[src/rtl/ssp_rx_ctrl_if.sv]
// Signal bundle between the SSP receive controller, the shifter, the RxFIFO and the APB slave.
// The slave modport is the controller's view; master is the view of whatever drives it.
interface ssp_rx_ctrl_if #(
  parameter int DATA_W = 8,
  parameter int DEPTH  = 4
);
  localparam int LVL_W = $clog2(DEPTH) + 1;

  logic              rx_valid;
  logic [DATA_W-1:0] rx_data;
  logic              psel;
  logic              penable;
  logic              pwrite;
  logic              overrun_clr;
  logic              fifo_wr;
  logic [DATA_W-1:0] fifo_wdata;
  logic              fifo_rd;
  logic              pready;
  logic              pslverr;
  logic [LVL_W-1:0]  level;
  logic              flag_empty;
  logic              flag_full;
  logic              rx_intr;
  logic              overrun;
  logic              rx_timeout;

  modport slave (
    input  rx_valid, rx_data, psel, penable, pwrite, overrun_clr,
    output fifo_wr, fifo_wdata, fifo_rd, pready, pslverr, level,
           flag_empty, flag_full, rx_intr, overrun, rx_timeout
  );

  modport master (
    output rx_valid, rx_data, psel, penable, pwrite, overrun_clr,
    input  fifo_wr, fifo_wdata, fifo_rd, pready, pslverr, level,
           flag_empty, flag_full, rx_intr, overrun, rx_timeout
  );
endinterface

[src/rtl/ssp_rx_ctrl.sv]
// SSP receive FIFO sequencer: push/pop strobes, one-word hold register, APB read wait states, status.
// Optional idle timeout is built when SSP_RX_TIMEOUT_EN is defined; otherwise rx_timeout is tied 0.
//
// state   | meaning
// IDLE    | waiting for an APB read access phase
// RD_POP  | fifo_rd strobe out for one cycle
// RD_DONE | pready high (pslverr if the FIFO was empty) until penable drops
module ssp_rx_ctrl #(
  parameter int DATA_W       = 8,
  parameter int DEPTH        = 4,
  parameter int RX_WATERMARK = 2,
  parameter int TIMEOUT_CYC  = 32
) (
  input logic           pclk_i,
  input logic           clr_b_i,
  ssp_rx_ctrl_if.slave  bus_if
);
  localparam int LVL_W = $clog2(DEPTH) + 1;

  typedef enum logic [1:0] {
    IDLE    = 2'd0,
    RD_POP  = 2'd1,
    RD_DONE = 2'd2
  } state_e;

  state_e            state_q, state_d;
  logic [LVL_W-1:0]  level_q, level_d;
  logic              hold_vld_q, hold_vld_d;
  logic [DATA_W-1:0] hold_data_q, hold_data_d;
  logic              fifo_wr_q, fifo_wr_d;
  logic [DATA_W-1:0] fifo_wdata_q, fifo_wdata_d;
  logic              fifo_rd_q, fifo_rd_d;
  logic              pready_q, pready_d;
  logic              pslverr_q, pslverr_d;
  logic              overrun_q, overrun_d;
  logic              flag_empty_q, flag_full_q, rx_intr_q;
  logic              rd_access;
  logic              space;
  logic              hold_used;
  logic              ovr_evt;

  assign rd_access = bus_if.psel & bus_if.penable & ~bus_if.pwrite;

  always_ff @(posedge pclk_i) begin
    if (!clr_b_i) begin
      state_q <= IDLE;
    end else begin
      state_q <= state_d;
    end
  end

  always_comb begin
    state_d   = state_q;
    fifo_rd_d = 1'b0;
    pready_d  = 1'b0;
    pslverr_d = 1'b0;
    case (state_q)
      IDLE: begin
        if (rd_access) begin
          if (level_q != '0) begin
            state_d   = RD_POP;
            fifo_rd_d = 1'b1;
          end else begin
            state_d   = RD_DONE;
            pready_d  = 1'b1;
            pslverr_d = 1'b1;
          end
        end
      end
      RD_POP: begin
        state_d  = RD_DONE;
        pready_d = 1'b1;
      end
      RD_DONE: begin
        if (bus_if.penable) begin
          pready_d  = 1'b1;
          pslverr_d = pslverr_q;
        end else begin
          state_d = IDLE;
        end
      end
      default: state_d = IDLE;
    endcase
  end

  // Strobes issued together share the next cycle, so a pop being issued now frees a slot for a push.
  always_comb begin
    fifo_wr_d    = 1'b0;
    fifo_wdata_d = fifo_wdata_q;
    hold_vld_d   = hold_vld_q;
    hold_data_d  = hold_data_q;
    hold_used    = 1'b0;
    ovr_evt      = 1'b0;
    space        = (level_q < LVL_W'(DEPTH)) | fifo_rd_d;

    if (hold_vld_q && space) begin
      fifo_wr_d    = 1'b1;
      fifo_wdata_d = hold_data_q;
      hold_vld_d   = 1'b0;
      hold_used    = 1'b1;
    end

    if (bus_if.rx_valid) begin
      if (space && !hold_used) begin
        fifo_wr_d    = 1'b1;
        fifo_wdata_d = bus_if.rx_data;
      end else if (!hold_vld_d) begin
        hold_vld_d  = 1'b1;
        hold_data_d = bus_if.rx_data;
      end else begin
        ovr_evt = 1'b1;
      end
    end

    case ({fifo_wr_d, fifo_rd_d})
      2'b10:   level_d = level_q + LVL_W'(1);
      2'b01:   level_d = level_q - LVL_W'(1);
      default: level_d = level_q;
    endcase

    overrun_d = ovr_evt | (overrun_q & ~bus_if.overrun_clr);
  end

  always_ff @(posedge pclk_i) begin
    if (!clr_b_i) begin
      level_q      <= '0;
      hold_vld_q   <= 1'b0;
      hold_data_q  <= '0;
      fifo_wr_q    <= 1'b0;
      fifo_wdata_q <= '0;
      fifo_rd_q    <= 1'b0;
      pready_q     <= 1'b0;
      pslverr_q    <= 1'b0;
      overrun_q    <= 1'b0;
      flag_empty_q <= 1'b1;
      flag_full_q  <= 1'b0;
      rx_intr_q    <= 1'b0;
    end else begin
      level_q      <= level_d;
      hold_vld_q   <= hold_vld_d;
      hold_data_q  <= hold_data_d;
      fifo_wr_q    <= fifo_wr_d;
      fifo_wdata_q <= fifo_wdata_d;
      fifo_rd_q    <= fifo_rd_d;
      pready_q     <= pready_d;
      pslverr_q    <= pslverr_d;
      overrun_q    <= overrun_d;
      flag_empty_q <= (level_d == '0);
      flag_full_q  <= (level_d == LVL_W'(DEPTH));
      rx_intr_q    <= (level_d >= LVL_W'(RX_WATERMARK));
    end
  end

`ifdef SSP_RX_TIMEOUT_EN
  localparam int TO_W = $clog2(TIMEOUT_CYC + 1);

  logic [TO_W-1:0] idle_cnt_q, idle_cnt_d;
  logic            rx_timeout_q;

  always_comb begin
    idle_cnt_d = idle_cnt_q;
    if (fifo_wr_d || fifo_rd_d || (level_d == '0)) begin
      idle_cnt_d = '0;
    end else if (idle_cnt_q != TO_W'(TIMEOUT_CYC)) begin
      idle_cnt_d = idle_cnt_q + TO_W'(1);
    end
  end

  always_ff @(posedge pclk_i) begin
    if (!clr_b_i) begin
      idle_cnt_q   <= '0;
      rx_timeout_q <= 1'b0;
    end else begin
      idle_cnt_q   <= idle_cnt_d;
      rx_timeout_q <= (idle_cnt_d == TO_W'(TIMEOUT_CYC));
    end
  end

  assign bus_if.rx_timeout = rx_timeout_q;
`else
  assign bus_if.rx_timeout = 1'b0;
`endif

  assign bus_if.fifo_wr    = fifo_wr_q;
  assign bus_if.fifo_wdata = fifo_wdata_q;
  assign bus_if.fifo_rd    = fifo_rd_q;
  assign bus_if.pready     = pready_q;
  assign bus_if.pslverr    = pslverr_q;
  assign bus_if.level      = level_q;
  assign bus_if.flag_empty = flag_empty_q;
  assign bus_if.flag_full  = flag_full_q;
  assign bus_if.rx_intr    = rx_intr_q;
  assign bus_if.overrun    = overrun_q;
endmodule

[src/flat_wrapper.sv]
// flat-port wrapper written by rule: the top's interface ports become plain ports
module ssp_rx_ctrl_flat 
#(
  parameter int DATA_W       = 8,
  parameter int DEPTH        = 4,
  parameter int RX_WATERMARK = 2,
  parameter int TIMEOUT_CYC  = 32
)
  (pclk_i, clr_b_i, bus_if_rx_valid, bus_if_rx_data, bus_if_psel, bus_if_penable, bus_if_pwrite, bus_if_overrun_clr, bus_if_fifo_wr, bus_if_fifo_wdata, bus_if_fifo_rd, bus_if_pready, bus_if_pslverr, bus_if_level, bus_if_flag_empty, bus_if_flag_full, bus_if_rx_intr, bus_if_overrun, bus_if_rx_timeout);
  ssp_rx_ctrl_if #(.DATA_W(DATA_W), .DEPTH(DEPTH)) bus_if_i ();
  input logic pclk_i;
  input logic clr_b_i;
  input wire logic [$bits(bus_if_i.rx_valid)-1:0] bus_if_rx_valid;
  input wire logic [$bits(bus_if_i.rx_data)-1:0] bus_if_rx_data;
  input wire logic [$bits(bus_if_i.psel)-1:0] bus_if_psel;
  input wire logic [$bits(bus_if_i.penable)-1:0] bus_if_penable;
  input wire logic [$bits(bus_if_i.pwrite)-1:0] bus_if_pwrite;
  input wire logic [$bits(bus_if_i.overrun_clr)-1:0] bus_if_overrun_clr;
  output wire logic [$bits(bus_if_i.fifo_wr)-1:0] bus_if_fifo_wr;
  output wire logic [$bits(bus_if_i.fifo_wdata)-1:0] bus_if_fifo_wdata;
  output wire logic [$bits(bus_if_i.fifo_rd)-1:0] bus_if_fifo_rd;
  output wire logic [$bits(bus_if_i.pready)-1:0] bus_if_pready;
  output wire logic [$bits(bus_if_i.pslverr)-1:0] bus_if_pslverr;
  output wire logic [$bits(bus_if_i.level)-1:0] bus_if_level;
  output wire logic [$bits(bus_if_i.flag_empty)-1:0] bus_if_flag_empty;
  output wire logic [$bits(bus_if_i.flag_full)-1:0] bus_if_flag_full;
  output wire logic [$bits(bus_if_i.rx_intr)-1:0] bus_if_rx_intr;
  output wire logic [$bits(bus_if_i.overrun)-1:0] bus_if_overrun;
  output wire logic [$bits(bus_if_i.rx_timeout)-1:0] bus_if_rx_timeout;
  assign bus_if_i.rx_valid = bus_if_rx_valid;
  assign bus_if_i.rx_data = bus_if_rx_data;
  assign bus_if_i.psel = bus_if_psel;
  assign bus_if_i.penable = bus_if_penable;
  assign bus_if_i.pwrite = bus_if_pwrite;
  assign bus_if_i.overrun_clr = bus_if_overrun_clr;
  assign bus_if_fifo_wr = bus_if_i.fifo_wr;
  assign bus_if_fifo_wdata = bus_if_i.fifo_wdata;
  assign bus_if_fifo_rd = bus_if_i.fifo_rd;
  assign bus_if_pready = bus_if_i.pready;
  assign bus_if_pslverr = bus_if_i.pslverr;
  assign bus_if_level = bus_if_i.level;
  assign bus_if_flag_empty = bus_if_i.flag_empty;
  assign bus_if_flag_full = bus_if_i.flag_full;
  assign bus_if_rx_intr = bus_if_i.rx_intr;
  assign bus_if_overrun = bus_if_i.overrun;
  assign bus_if_rx_timeout = bus_if_i.rx_timeout;
  ssp_rx_ctrl #(.DATA_W(DATA_W), .DEPTH(DEPTH), .RX_WATERMARK(RX_WATERMARK), .TIMEOUT_CYC(TIMEOUT_CYC)) u_core (.pclk_i(pclk_i), .clr_b_i(clr_b_i), .bus_if(bus_if_i));
endmodule
[config.mk]
export PLATFORM = ihp-sg13g2
export DESIGN_NAME = ssp_rx_ctrl_flat
export DESIGN_NICKNAME = d
export VERILOG_FILES = /design/src/rtl/ssp_rx_ctrl_if.sv /design/src/rtl/ssp_rx_ctrl.sv /design/src/flat_wrapper.sv
export SDC_FILE = /design/constraint.sdc
export NUM_CORES = 1
export LEC_CHECK = 0
export ABC_CLOCK_PERIOD_IN_PS = 2000
export BUFFER_PORTS_ARGS = -buffer_cell sg13g2_buf_4
export CAP_MARGIN = 20
export CORE_MARGIN = 25
export CORE_UTILIZATION = 55
export DETAILED_ROUTE_END_ITERATION = 16
export PLACE_DENSITY = 0.83
export SLEW_MARGIN = 20
export SYNTH_ARGS = -nofsm -noshare
export SYNTH_HDL_FRONTEND = slang
export SYNTH_SLANG_ARGS = --single-unit
export TNS_END_PERCENT = 20
[constraint.sdc]
create_clock -name pclk_i -period 2 [get_ports pclk_i]
set_input_delay 0.4 -clock pclk_i [delete_from_list [all_inputs] [get_ports pclk_i]]
set_output_delay 0.4 -clock pclk_i [all_outputs]
set_load 0.05 [all_outputs]
# Word-level counts from Yosys, hierarchy flattened
# Cells that the tools add are included.
# totals
reg_bits,30
inputBits,15
word_cells,67
# op_classes
addsub,2
order_cmp,2
n_eq_ne,7
mux,26
n_bitwise,9
reduce_logical,8
# ops
cell,count
8-bit 2-to-1 mux,3
1-bit 2-to-1 mux,16
2-bit 2-to-1 mux,3
2-bit case mux with 3 select lines,1
3-bit case mux with 2 select lines,1
"2-bit by 1-bit == test with 1-bit output, second input constant",2
"2-bit == test, second input constant",2
1-bit inverter,4
"3-bit by 1-bit adder with 3-bit output, second input constant",1
1-bit bitwise AND,3
"3-bit == test, second input constant",1
"3-bit by 2-bit greater-or-equal comparator with 1-bit output, second input constant",1
3-bit logical NOT,1
"3-bit < comparator, second input constant",1
1-bit case mux with 3 select lines,1
3-bit AND reduction,1
3-bit nonzero test,1
"3-bit by 1-bit subtractor with 3-bit output, second input constant",1
1-bit logical AND,2
2-bit logical NOT,1
"2-bit by 1-bit inequality test with 1-bit output, second input constant",1
"2-bit inequality test, second input constant",1
1-bit bitwise OR,2
1-bit case mux with 2 select lines,1
2 further kinds,2

# Depth between registers and ports, before layout
# Gate-level depths: netlist of the first run.
# depth
depth_word,14
ltp_mapped,7
mapped_depth_nobuf,5

# Worst setup path after synthesis of the first run
# OpenSTA, ideal clock, no wires.
# synth_path
kind,register -> register
startpoint,"register u_core.level_q[2], in the netlist u_core.bus_if.level[2]"
endpoint,register u_core.hold_data_q[0]
setup_ps,117
arrival_ps,1290
path_slack_ps,592
path_stages_with_launch,6
path_buffers,0
synth_period_minus_slack_ps,1408
path_cell_list,dfrbpq_1 > inv_1 > and3_1 > nor4_2 > mux2_1 > and2_1
# synth_between
elab_chain_cells,11
elab_cells_between_ends,14
# synth_lines
element,line_no,source
start: declaration,ssp_rx_ctrl.sv:27,"logic [LVL_W-1:0] level_q, level_d;"
start signal: assignment,ssp_rx_ctrl.sv:139,level_q <= level_d;
3-bit nonzero test,ssp_rx_ctrl.sv:60,if (level_q != '0) begin
1-bit 2-to-1 mux,ssp_rx_ctrl.sv:60,
1-bit 2-to-1 mux,ssp_rx_ctrl.sv:59,if (rd_access) begin
1-bit 2-to-1 mux,ssp_rx_ctrl.sv:57,case (state_q)
1-bit bitwise OR (*),ssp_rx_ctrl.sv:94,space = (level_q < LVL_W'(DEPTH)) | fifo_rd_d;
1-bit logical AND,ssp_rx_ctrl.sv:96,if (hold_vld_q && space) begin
1-bit 2-to-1 mux,ssp_rx_ctrl.sv:96,
1-bit logical NOT,ssp_rx_ctrl.sv:104,if (space && !hold_used) begin
1-bit logical AND,ssp_rx_ctrl.sv:104,
1-bit inverter (no line),n/a,
3-bit AND reduction (no line) (*),n/a,
end signal: assignment,ssp_rx_ctrl.sv:141,hold_data_q <= hold_data_d;
end: declaration,ssp_rx_ctrl.sv:29,"logic [DATA_W-1:0] hold_data_q, hold_data_d;"
# Mark *: on every way between the ends. The rest lies on a longest branch, timed or not.
# A chain may end at the register's enable or synchronous reset.

# Worst setup path after layout of the first run
# layout_path
startpoint,register u_core.hold_vld_q
endpoint,register u_core.hold_data_q[2]
# layout_between
elab_chain_cells,6
elab_cells_between_ends,8
# layout_lines
element,line_no,source
start: declaration,ssp_rx_ctrl.sv:28,"logic hold_vld_q, hold_vld_d;"
start signal: assignment,ssp_rx_ctrl.sv:140,hold_vld_q <= hold_vld_d;
1-bit logical AND,ssp_rx_ctrl.sv:96,
1-bit 2-to-1 mux,ssp_rx_ctrl.sv:96,
1-bit logical NOT,ssp_rx_ctrl.sv:104,
1-bit logical AND,ssp_rx_ctrl.sv:104,
1-bit inverter (no line),n/a,
3-bit AND reduction (no line) (*),n/a,
# Marks and branches as above.

==> summary.md, run 1 <==
| Metric | Value |
|---|---|
| Setup violations, final | `0` |
| Worst Max-Slew Pin Slew | `0.5087 ns` |
| Avg WL per Cell | `21.29 um` |
| Worst Hold Class | `flip-flop to flip-flop` |
| Worst-path fanout max | `8` |
| PnR worst setup slack | `0.5494 ns` |
| Synth warn | `1` |
| Synthesis-stage register bit count | `30` |
| Core area | `0.004834 mm^2` |
| Avg Cell Area, Syn | `17.15 um^2` |
| Max-fanout violation count | `0` |
| I/O Buffers | `33` |
| Layout Nets | `257` |
| CTS tree | `built` |
| Most frequent cells in the layout | `buf_4, dfrbpq_1, tiehi` |
| Pwr Total | `1.334 mW` |
| Total clock sinks | `30` |
| Num CTS Buffers | `9` |
| RSZ-0062 raised after global routing | `no` |
| Mapped Cells | `166` |
| Seq/Total Area, Yosys | `51.63%` |
| WHS | `0.2907 ns` |
| Worst setup path class | `flip-flop to flip-flop` |
| Pre-CTS setup slack | `0.3658 ns` |
| Vias per Instance | `5.455` |
| Slew margin rel. | `79.71%` |
| Num ports | `35` |
| Clock Latency Late Sink | `0.22 ns` |
| N_taps | `0` |
| Routed Antenna Nets | `0` |
| Initial core utilization | `58.90%` |
| Router iterations before antenna repair | `4` |
| Worst path bufs/invs | `1` |
| Final cell count without fillers | `242` |
| Pwr dens | `362.1 mW/mm^2` |
| Final Skew | `0.004365 ns` |
| Placed Area | `0.003542 mm^2` |
| Diodes inserted | `0` |
| Synth cell types | `28` |
| Peak Freq | `0.6894 GHz` |
| PostCTS Resize Cnt | `0` |
| Routability congestion estimate | `0.4814` |
| Vias | `1320` |
| Final Core Density | `76.20%` |
| Final Cell Area | `0.003683 mm^2` |
| Number of fillers in the final layout | `202` |
| Outcome | `completed` |
| DR iter-0 viols | `67` |
| Most common cell after layout, fill and taps aside | `buf_4` |
| Via count of the first global-routing pass | `1368` |
| Worst path max stage delay | `0.46 ns` |
| Setup crit start kind | `flip-flop` |
| Setup TNS | `0 ns` |
| CP required | `2.10 ns` |
| Share of cells above drive strength 1 | `19.42%` |
| Postcts setup bufs | `0` |
| DRC | `0` |
| Die ar. | `0.01487 mm^2` |
| Hold path start | `u_core.bus_if.fifo_wdata[1]` |
| Fin crit share | `72.53%` |
| Critical path arrival | `1.55 ns` |
| CP startpoint | `u_core.hold_vld_q` |
| Mapped Area | `0.002847 mm^2` |
| First-pass GRT wire length | `8344 um` |
| Slowest CP cell | `nor4_2` |
| Static Leakage | `98.12 nW` |
| Global-route usage over all layers | `5.313%` |
| Critical path, cell by cell | `buf_1 -> nand3b_1 -> a21oi_1 -> nor4_2 -> mux2_1 -> and2_1` |
| Cell Rows | `18` |
| Grt total ovfl | `0` |
| CTS hold repair buffers | `0` |
| Largest net degree at the start of global routing | `9` |
| CP Capture Type | `flip-flop` |
| Max Root-Sink Buffers | `2` |
| Max-cap violations | `0` |
| Initial antenna violation count | `0` |
| WL final | `5153 um` |
| Post-Place Cells | `231` |
| Max VDD drop | `5908 uV` |
| Die Wd | `121.9 um` |
| Area delta synth->final | `29.38%` |
| R2R Path Start | `u_core.hold_vld_q` |
| Post-DP HPWL | `4214 um` |
| Root Buffer | `buf_4` |
| Clock-pin slew on the worst setup and hold paths | `0.04 ns` |
| H-tree depth | `3` |
| Hold Fails Final Rpt | `0` |
| Die height | `121.9 um` |
| Top Family by Delay on Critical Path | `simple AND/OR/NAND/NOR gates` |
| Min cycle time layout | `1.451 ns` |
| Slew Limit Fails | `0` |
-- worst paths after layout --
| path | cells after the start | slack [ns] | endpoint |
|---|---|---|---|
| max | 6 | 0.55 | u_core.hold_data_q[2] |
| min | 2 | 0.29 | u_core.bus_if.fifo_wdata[1] |
| min reg2reg | 2 | 0.29 | u_core.bus_if.fifo_wdata[1] |
| max reg2reg | 6 | 0.55 | u_core.hold_data_q[2] |
-- state kept, by name, indices dropped and copies added (netlist names), 2 cells and up --
register                  flops
u_core.state_q                2
u_core.bus_if.level           3
u_core.hold_data_q            8
u_core.bus_if.fifo_wdata      8
-- metal layers --
metal	wire, um	track usage (%)	vias up
Metal1	-	-	707
Metal2	2667	13.19	588
Metal3	2365	8.599	25
Metal4	120	0	0
Metal5	0	0	-
-- logic make-up (layout without fill, tap and decap cells) --
| group | after synthesis | count (layout) | share of synthesized area [%] |
|---|---|---|---|
| AOI/OAI and AO/OA | 32 | 32 | 10.64 |
| buffers and inverters | 25 | 72 | 6.182 |
| DFF | 30 | 30 | 51.63 |
| muxes | 16 | 16 | 10.20 |
| other | 2 | 31 | 0.5099 |
| and+or+nand+nor | 61 | 61 | 20.84 |
-- area by class of cell --
class / instances / area (um^2) / share of cell area (%)
Sequential cell: 30 / 1470 / 39.90
Multi-Input combinational cell: 109 / 1187 / 32.22
Timing Repair Buffer: 46 / 573.4 / 15.57
Tie cell: 31 / 225.0 / 6.108
Clock buffer: 9 / 130.6 / 3.547
Inverter: 15 / 87.09 / 2.365
Clock inverter: 2 / 10.89 / 0.2956
-- worst register-to-register path, stage by stage, from the launching register on --
cell and delay [ns]:
dfrbpq_1 0.23, buf_1 0.16, nand3b_1 0.10, a21oi_1 0.05, nor4_2 0.46, mux2_1 0.26, and2_1 0.08
-- where the power goes --
group / internal, mW / switching, mW
Combinational: 0.0686 / 0.103
Clock: 0.167 / 0.138
Sequential: 0.846 / 0.0119
Total: 1.08 / 0.252
-- synth_stat cells --
cell       n  share of area (%)
nor4_2     2                1.5
a22oi_1    1               0.38
nor3_1     9                2.9
nor2_1     8                2.0
tielo      1               0.25
nand3b_1   2               0.89
and3_1     3                1.3
inv_1     14                2.7
dfrbpq_1  30                 52
nand2b_1  10                3.2
nor4_1     1               0.38
nand3_1    5                1.6
nand2b_2   1               0.51
a21oi_1   14                4.5
a221oi_1   2                1.0
nand2_1    6                1.5
or2_1      1               0.32
and4_1     1               0.51
tiehi      1               0.25
nor2b_2    1               0.45
buf_1      9                2.3
inv_4      1               0.38
buf_8      1               0.83
and2_1     9                2.9
mux2_1    16                 10
or3_1      1               0.45
nand4_1    1               0.38
o21ai_1   15                4.8
Note: power is estimated with default switching activity, not from simulation.
==> run 2, diff against run 1 <==
ABC_CLOCK_PERIOD_IN_PS = 1300   (was 2000)
CORE_UTILIZATION = 49   (was 55)
PLACE_DENSITY = 0.79   (was 0.83)
clock period = 1.3 ns   (was 2 ns; I/O delays follow)
==> summary.md, run 2 (same netlist as run 1, synthesis figures left out) <==
| Metric | Value |
|---|---|
| Vias | `1336 (+1.2%)` |
| CP required | `1.40 ns (-0.70 ns)` |
| Min cycle time layout | `1.145 ns (-0.3055 ns)` |
| Routed Antenna Nets | `0 (unchanged)` |
| Peak Freq | `0.8733 GHz (+27%)` |
| FF-to-FF End | `u_core.bus_if.rx_intr` |
| Initial antenna violation count | `0 (unchanged)` |
| Via count of the first global-routing pass | `1364 (-0.29%)` |
| Initial core utilization | `52.60% (-6.3 points)` |
| Pre-CTS setup slack | `0.03985 ns (-0.3259 ns)` |
| DR iter-0 viols | `97 (+45%)` |
| Hold Fails Final Rpt | `0 (unchanged)` |
| Num ports | `35 (unchanged)` |
| Most frequent cells in the layout | `buf_4, tiehi, dfrbpq_1` |
| Sink of the worst hold path | `u_core.bus_if.flag_empty` |
| H-tree depth | `3 (unchanged)` |
| Cell Rows | `19 (+1)` |
| Hold path depth | `2 (unchanged)` |
| Diodes inserted | `0 (unchanged)` |
| N_taps | `0 (unchanged)` |
| Max VDD drop | `4197 uV (-29%)` |
| Post-DP HPWL | `4236 um (+0.51%)` |
| Worst path max stage delay | `0.25 ns (-0.21 ns)` |
| Share of cells above drive strength 1 | `20.40% (+0.98 points)` |
| Setup violations, final | `0 (unchanged)` |
| R2R depth | `5 (-1)` |
| Slew Limit Fails | `0 (unchanged)` |
| Critical path, cell by cell | `nand2b_1 -> nor3_1 -> nor3_1 -> a221oi_1 -> o21ai_1` |
| Critical path arrival | `1.24 ns (-0.31 ns)` |
| CTS hold repair buffers | `0 (unchanged)` |
| Worst Max-Slew Pin Slew | `0.3025 ns (-0.2062 ns)` |
| I/O Buffers | `33 (unchanged)` |
| Die height | `126.2 um (+3.5%)` |
| First-pass GRT wire length | `8251 um (-1.1%)` |
| DRC | `0 (unchanged)` |
| Vias per Instance | `5.344 (-2.0%)` |
| Layout Nets | `260 (+1.2%)` |
| Die ar. | `0.01593 mm^2 (+7.1%)` |
| Avg WL per Cell | `21.21 um (-0.38%)` |
| Top cell by count, worst path | `nor3_1` |
| Fin crit share | `88.09% (+16 points)` |
| Worst-path fanout max | `4 (-4)` |
| PostCTS Resize Cnt | `0 (unchanged)` |
| Area delta synth->final | `31.87%` |
| CTS tree | `built` |
| Most common cell after layout, fill and taps aside | `buf_4` |
| Setup crit start kind | `flip-flop` |
| Placed Area | `0.003576 mm^2 (+0.97%)` |
| Worst setup path class | `flip-flop to flip-flop` |
| PnR worst setup slack | `0.1549 ns (-0.3945 ns)` |
| Total clock sinks | `30 (unchanged)` |
| Pwr dens | `562.4 mW/mm^2 (+55%)` |
| FF-to-FF setup slack | `0.15 ns (-0.39 ns)` |
| Router iterations before antenna repair | `4 (unchanged)` |
| Die Wd | `126.2 um (+3.5%)` |
| Max Root-Sink Buffers | `2 (unchanged)` |
| Worst path bufs/invs | `0 (-1)` |
| Num CTS Buffers | `9 (unchanged)` |
| Max-fanout violation count | `0 (unchanged)` |
| Static Leakage | `128.3 nW (+31%)` |
| Core area | `0.005412 mm^2 (+12%)` |
| RSZ-0062 raised after global routing | `no` |
| R2R Path Start | `u_core.state_q[0]` |
| CP Capture Type | `flip-flop` |
| WL final | `5303 um (+2.9%)` |
| Global-route usage over all layers | `4.850% (-0.46 points)` |
| Slew margin rel. | `87.93% (+8.2 points)` |
| Root Buffer | `buf_4` |
| Postcts setup bufs | `0 (unchanged)` |
| Largest net degree at the start of global routing | `9 (unchanged)` |
| Outcome | `completed` |
| Setup TNS | `0 ns (unchanged)` |
| Hold path start | `clr_b_i` |
| Worst Hold Class | `input pin to flip-flop` |
| Final Skew | `0.006629 ns (+0.002264 ns)` |
| Grt total ovfl | `0 (unchanged)` |
| Routability congestion estimate | `0.5125 (+6.5%)` |
| Final Cell Area | `0.003754 mm^2 (+1.9%)` |
| Clock-pin slew on the worst setup and hold paths | `0.04 ns (about the same)` |
| Clock Latency Late Sink | `0.22 ns (about the same)` |
| Max-cap violations | `0 (unchanged)` |
| Top Family by Delay on Critical Path | `simple AND/OR/NAND/NOR gates` |
| Slowest CP cell | `a221oi_1` |
-- run 2: changes by cell type in the layout (fill, tap and decap cells not counted) --
cell      previous run  this run
buf_1               13        18
buf_4               42        43
dfrbpq_1            30        29
buf_2                0         2
dfrbpq_2             0         1
-- run 2: routing by layer --
metal,vias to the layer above,part of all wire (%),global-route usage [%],routed length [um]
Metal2,571,54,13.21,2841
Metal3,42,42,6.716,2240
Metal1,723,-,-,-
Metal5,-,0,0,0
Metal4,0,4.2,0.2929,221
-- run 2: metrics by stage --
stage | power [mW] | utilization [%] | instances | hold WS [ns]
floorplan | 1.496 | - | 195 | 0.3248
global placement | 1.593 | 66.07 | 234 | 0.2813
detailed placement | 1.601 | 66.07 | 234 | 0.2893
CTS | 2.131 | 69.36 | 250 | 0.2005
global route | 2.196 | 69.36 | 250 | 0.1947
finish | 2.111 | 69.36 | 250 | 0.2125
-- run 2: area by class of cell --
cell class / instances / area, um^2
inverter: 15 / 87.09
multi-input combinational: 109 / 1187
sequential: 30 / 1471
timing repair buffer: 49 / 606.0
fill: 254 / 1658
clock inverter: 2 / 10.89
clock buffer: 14 / 166.9
tie: 31 / 225.0
-- run 2: worst max path at each step --
stage / end / start / cells past startpoint
6_report: u_core.bus_if.rx_intr / u_core.state_q[0] / 5
5_1_grt: u_core.bus_if.rx_intr / u_core.state_q[0] / 5
4_1_cts: u_core.bus_if.rx_intr / u_core.state_q[0] / 5
3_5_place_dp: u_core.bus_if.rx_intr / bus_if_pwrite / 6
3_3_place_gp: u_core.hold_data_q[3] / bus_if_penable / 7
2_1_floorplan: u_core.hold_data_q[0] / u_core.bus_if.level[2] / 5
-- run 2: power by group --
group | switching [mW] | internal [mW]
combinational | 0.159 | 0.108
sequential | 0.0195 | 1.30
clock | 0.224 | 0.300
==> run 3, diff against run 2 <==
PLACE_DENSITY = not set   (was 0.79)
PLACE_DENSITY_LB_ADDON = 0.12   (was not set)
==> summary.md, run 3 (same netlist as run 1, synthesis figures left out) <==
| Metric | Value |
|---|---|
| Worst Max-Slew Pin Slew | `0.3015 ns (-0.001091 ns)` |
| Routed Antenna Nets | `0 (unchanged)` |
| Setup TNS | `0 ns (unchanged)` |
| Diodes inserted | `0 (unchanged)` |
| Outcome | `completed` |
| First-pass GRT wire length | `8222 um (-0.35%)` |
| Initial core utilization | `52.60% (unchanged)` |
| Fin crit share | `89.22% (+1.1 points)` |
| Grt total ovfl | `0 (unchanged)` |
| Setup violations, final | `0 (unchanged)` |
| Area delta synth->final | `31.87% (unchanged)` |
| Most frequent cells in the layout | `buf_4, tiehi, dfrbpq_1` |
| Worst setup path class | `flip-flop to flip-flop` |
| Max-cap violations | `0 (unchanged)` |
| Die Wd | `126.2 um (unchanged)` |
| Total clock sinks | `30 (unchanged)` |
| R2R depth | `5 (unchanged)` |
| Router iterations before antenna repair | `4 (unchanged)` |
| R2R Path Start | `u_core.state_q[0]` |
| Slew Limit Fails | `0 (unchanged)` |
| Max Root-Sink Buffers | `2 (unchanged)` |
| Sink of the worst hold path | `u_core.bus_if.level[0]` |
| Die ar. | `0.01593 mm^2 (unchanged)` |
| Critical path arrival | `1.26 ns (+0.02 ns)` |
| Share of cells above drive strength 1 | `20.08% (-0.32 points)` |
| Post-DP HPWL | `4138 um (-2.3%)` |
| Hold Fails Final Rpt | `0 (unchanged)` |
| Pre-CTS setup slack | `0.01609 ns (-0.02376 ns)` |
| Setup crit start kind | `flip-flop` |
| Layout Nets | `259 (-0.38%)` |
| Hold path depth | `2 (unchanged)` |
| Vias per Instance | `5.325 (-0.35%)` |
| Pwr Total | `2.113 mW (about the same)` |
| Peak Freq | `0.8622 GHz (-1.3%)` |
| Postcts setup bufs | `0 (unchanged)` |
| CTS tree | `built` |
| PnR worst setup slack | `0.1402 ns (-0.01470 ns)` |
| N_taps | `0 (unchanged)` |
| Via count of the first global-routing pass | `1394 (+2.2%)` |
| Clock Latency Late Sink | `0.22 ns (about the same)` |
| Vias | `1326 (-0.75%)` |
| Avg WL per Cell | `20.86 um (-1.6%)` |
| CP Capture Type | `flip-flop` |
| Cell Rows | `19 (unchanged)` |
| DR iter-0 viols | `82 (-15%)` |
| Worst Hold Class | `input pin to flip-flop` |
| Hold path start | `clr_b_i` |
| Slew margin rel. | `87.98% (about the same)` |
| Num ports | `35 (unchanged)` |
| Static Leakage | `129.2 nW (+0.71%)` |
| Largest net degree at the start of global routing | `9 (unchanged)` |
| Root Buffer | `buf_4` |
| RSZ-0062 raised after global routing | `no` |
| Final Core Density | `69.36% (unchanged)` |
| Worst-path fanout max | `5 (+1)` |
| Clock-pin slew on the worst setup and hold paths | `0.04 ns (about the same)` |
| Global-route usage over all layers | `4.774% (-0.077 points)` |
| Final Skew | `0.004502 ns (-0.002127 ns)` |
| Core area | `0.005412 mm^2 (unchanged)` |
| Most common cell after layout, fill and taps aside | `buf_4` |
| PostCTS Resize Cnt | `0 (unchanged)` |
| Routability congestion estimate | `0.5061 (-1.2%)` |
| CP required | `1.40 ns (about the same)` |
| Die height | `126.2 um (unchanged)` |
| Min cycle time layout | `1.160 ns (+0.01470 ns)` |
| Pwr dens | `562.8 mW/mm^2 (about the same)` |
| DRC | `0 (unchanged)` |
| Initial antenna violation count | `0 (unchanged)` |
| Max-fanout violation count | `0 (unchanged)` |
| Max VDD drop | `3830 uV (-8.7%)` |
| FF-to-FF End | `u_core.bus_if.rx_intr` |
| WL final | `5195 um (-2.0%)` |
| I/O Buffers | `33 (unchanged)` |
| CTS hold repair buffers | `0 (unchanged)` |
| Num CTS Buffers | `9 (unchanged)` |
| FF-to-FF setup slack | `0.14 ns (about the same)` |
| H-tree depth | `3 (unchanged)` |
[run 3: area by class of cell]
class                           count  area (um^2)
Clock buffer                       14        166.9
Clock inverter                      2        10.89
Fill cell                         255         1658
Inverter                           15        87.09
Multi-Input combinational cell    109         1187
Sequential cell                    30         1471
Tie cell                           31        225.0
Timing Repair Buffer               48        606.0
[run 3: worst max path at each step]
stage,startpoint,end,slack (ns),depth (start not counted)
2_1_floorplan,u_core.bus_if.level[2],u_core.hold_data_q[0],0.007,5
3_3_place_gp,bus_if_pwrite,u_core.bus_if.rx_intr,0.07,6
3_5_place_dp,bus_if_pwrite,u_core.bus_if.rx_intr,0.02,6
4_1_cts,u_core.state_q[0],u_core.bus_if.rx_intr,0.15,5
5_1_grt,u_core.state_q[0],u_core.bus_if.rx_intr,0.04,5
6_report,u_core.state_q[0],u_core.bus_if.rx_intr,0.14,5
[run 3: metal layers]
layer	global-route usage [%]	wire, um	up-vias	share of wire (%)
Metal1	-	-	718	-
Metal2	11.54	2584	571	50
Metal5	0	0	-	0
Metal3	7.951	2454	37	47
Metal4	0	156	0	3.0
[run 3: where the power goes]
group	switching [mW]	internal, mW
Clock	0.227	0.300
Sequential	0.0183	1.30
Combinational	0.159	0.107
Total	0.404	1.71
[run 3: critical path, cell delays in order, from the launching register on]
cell      delay (ns)
dfrbpq_1        0.20
nand2b_1        0.13
nor3_1          0.27
nor3_1          0.13
a221oi_1        0.21
o21ai_1         0.10
[run 3: per-stage QoR]
step           hold WS [ns]  std cells  area (um^2)
2_1_floorplan        0.3248        195         3059
4_1_cts              0.2143        249         3754
6_report             0.2219        249         3754
3_5_place_dp         0.2869        233         3576
3_3_place_gp         0.2801        233         3576
5_1_grt              0.2090        249         3754
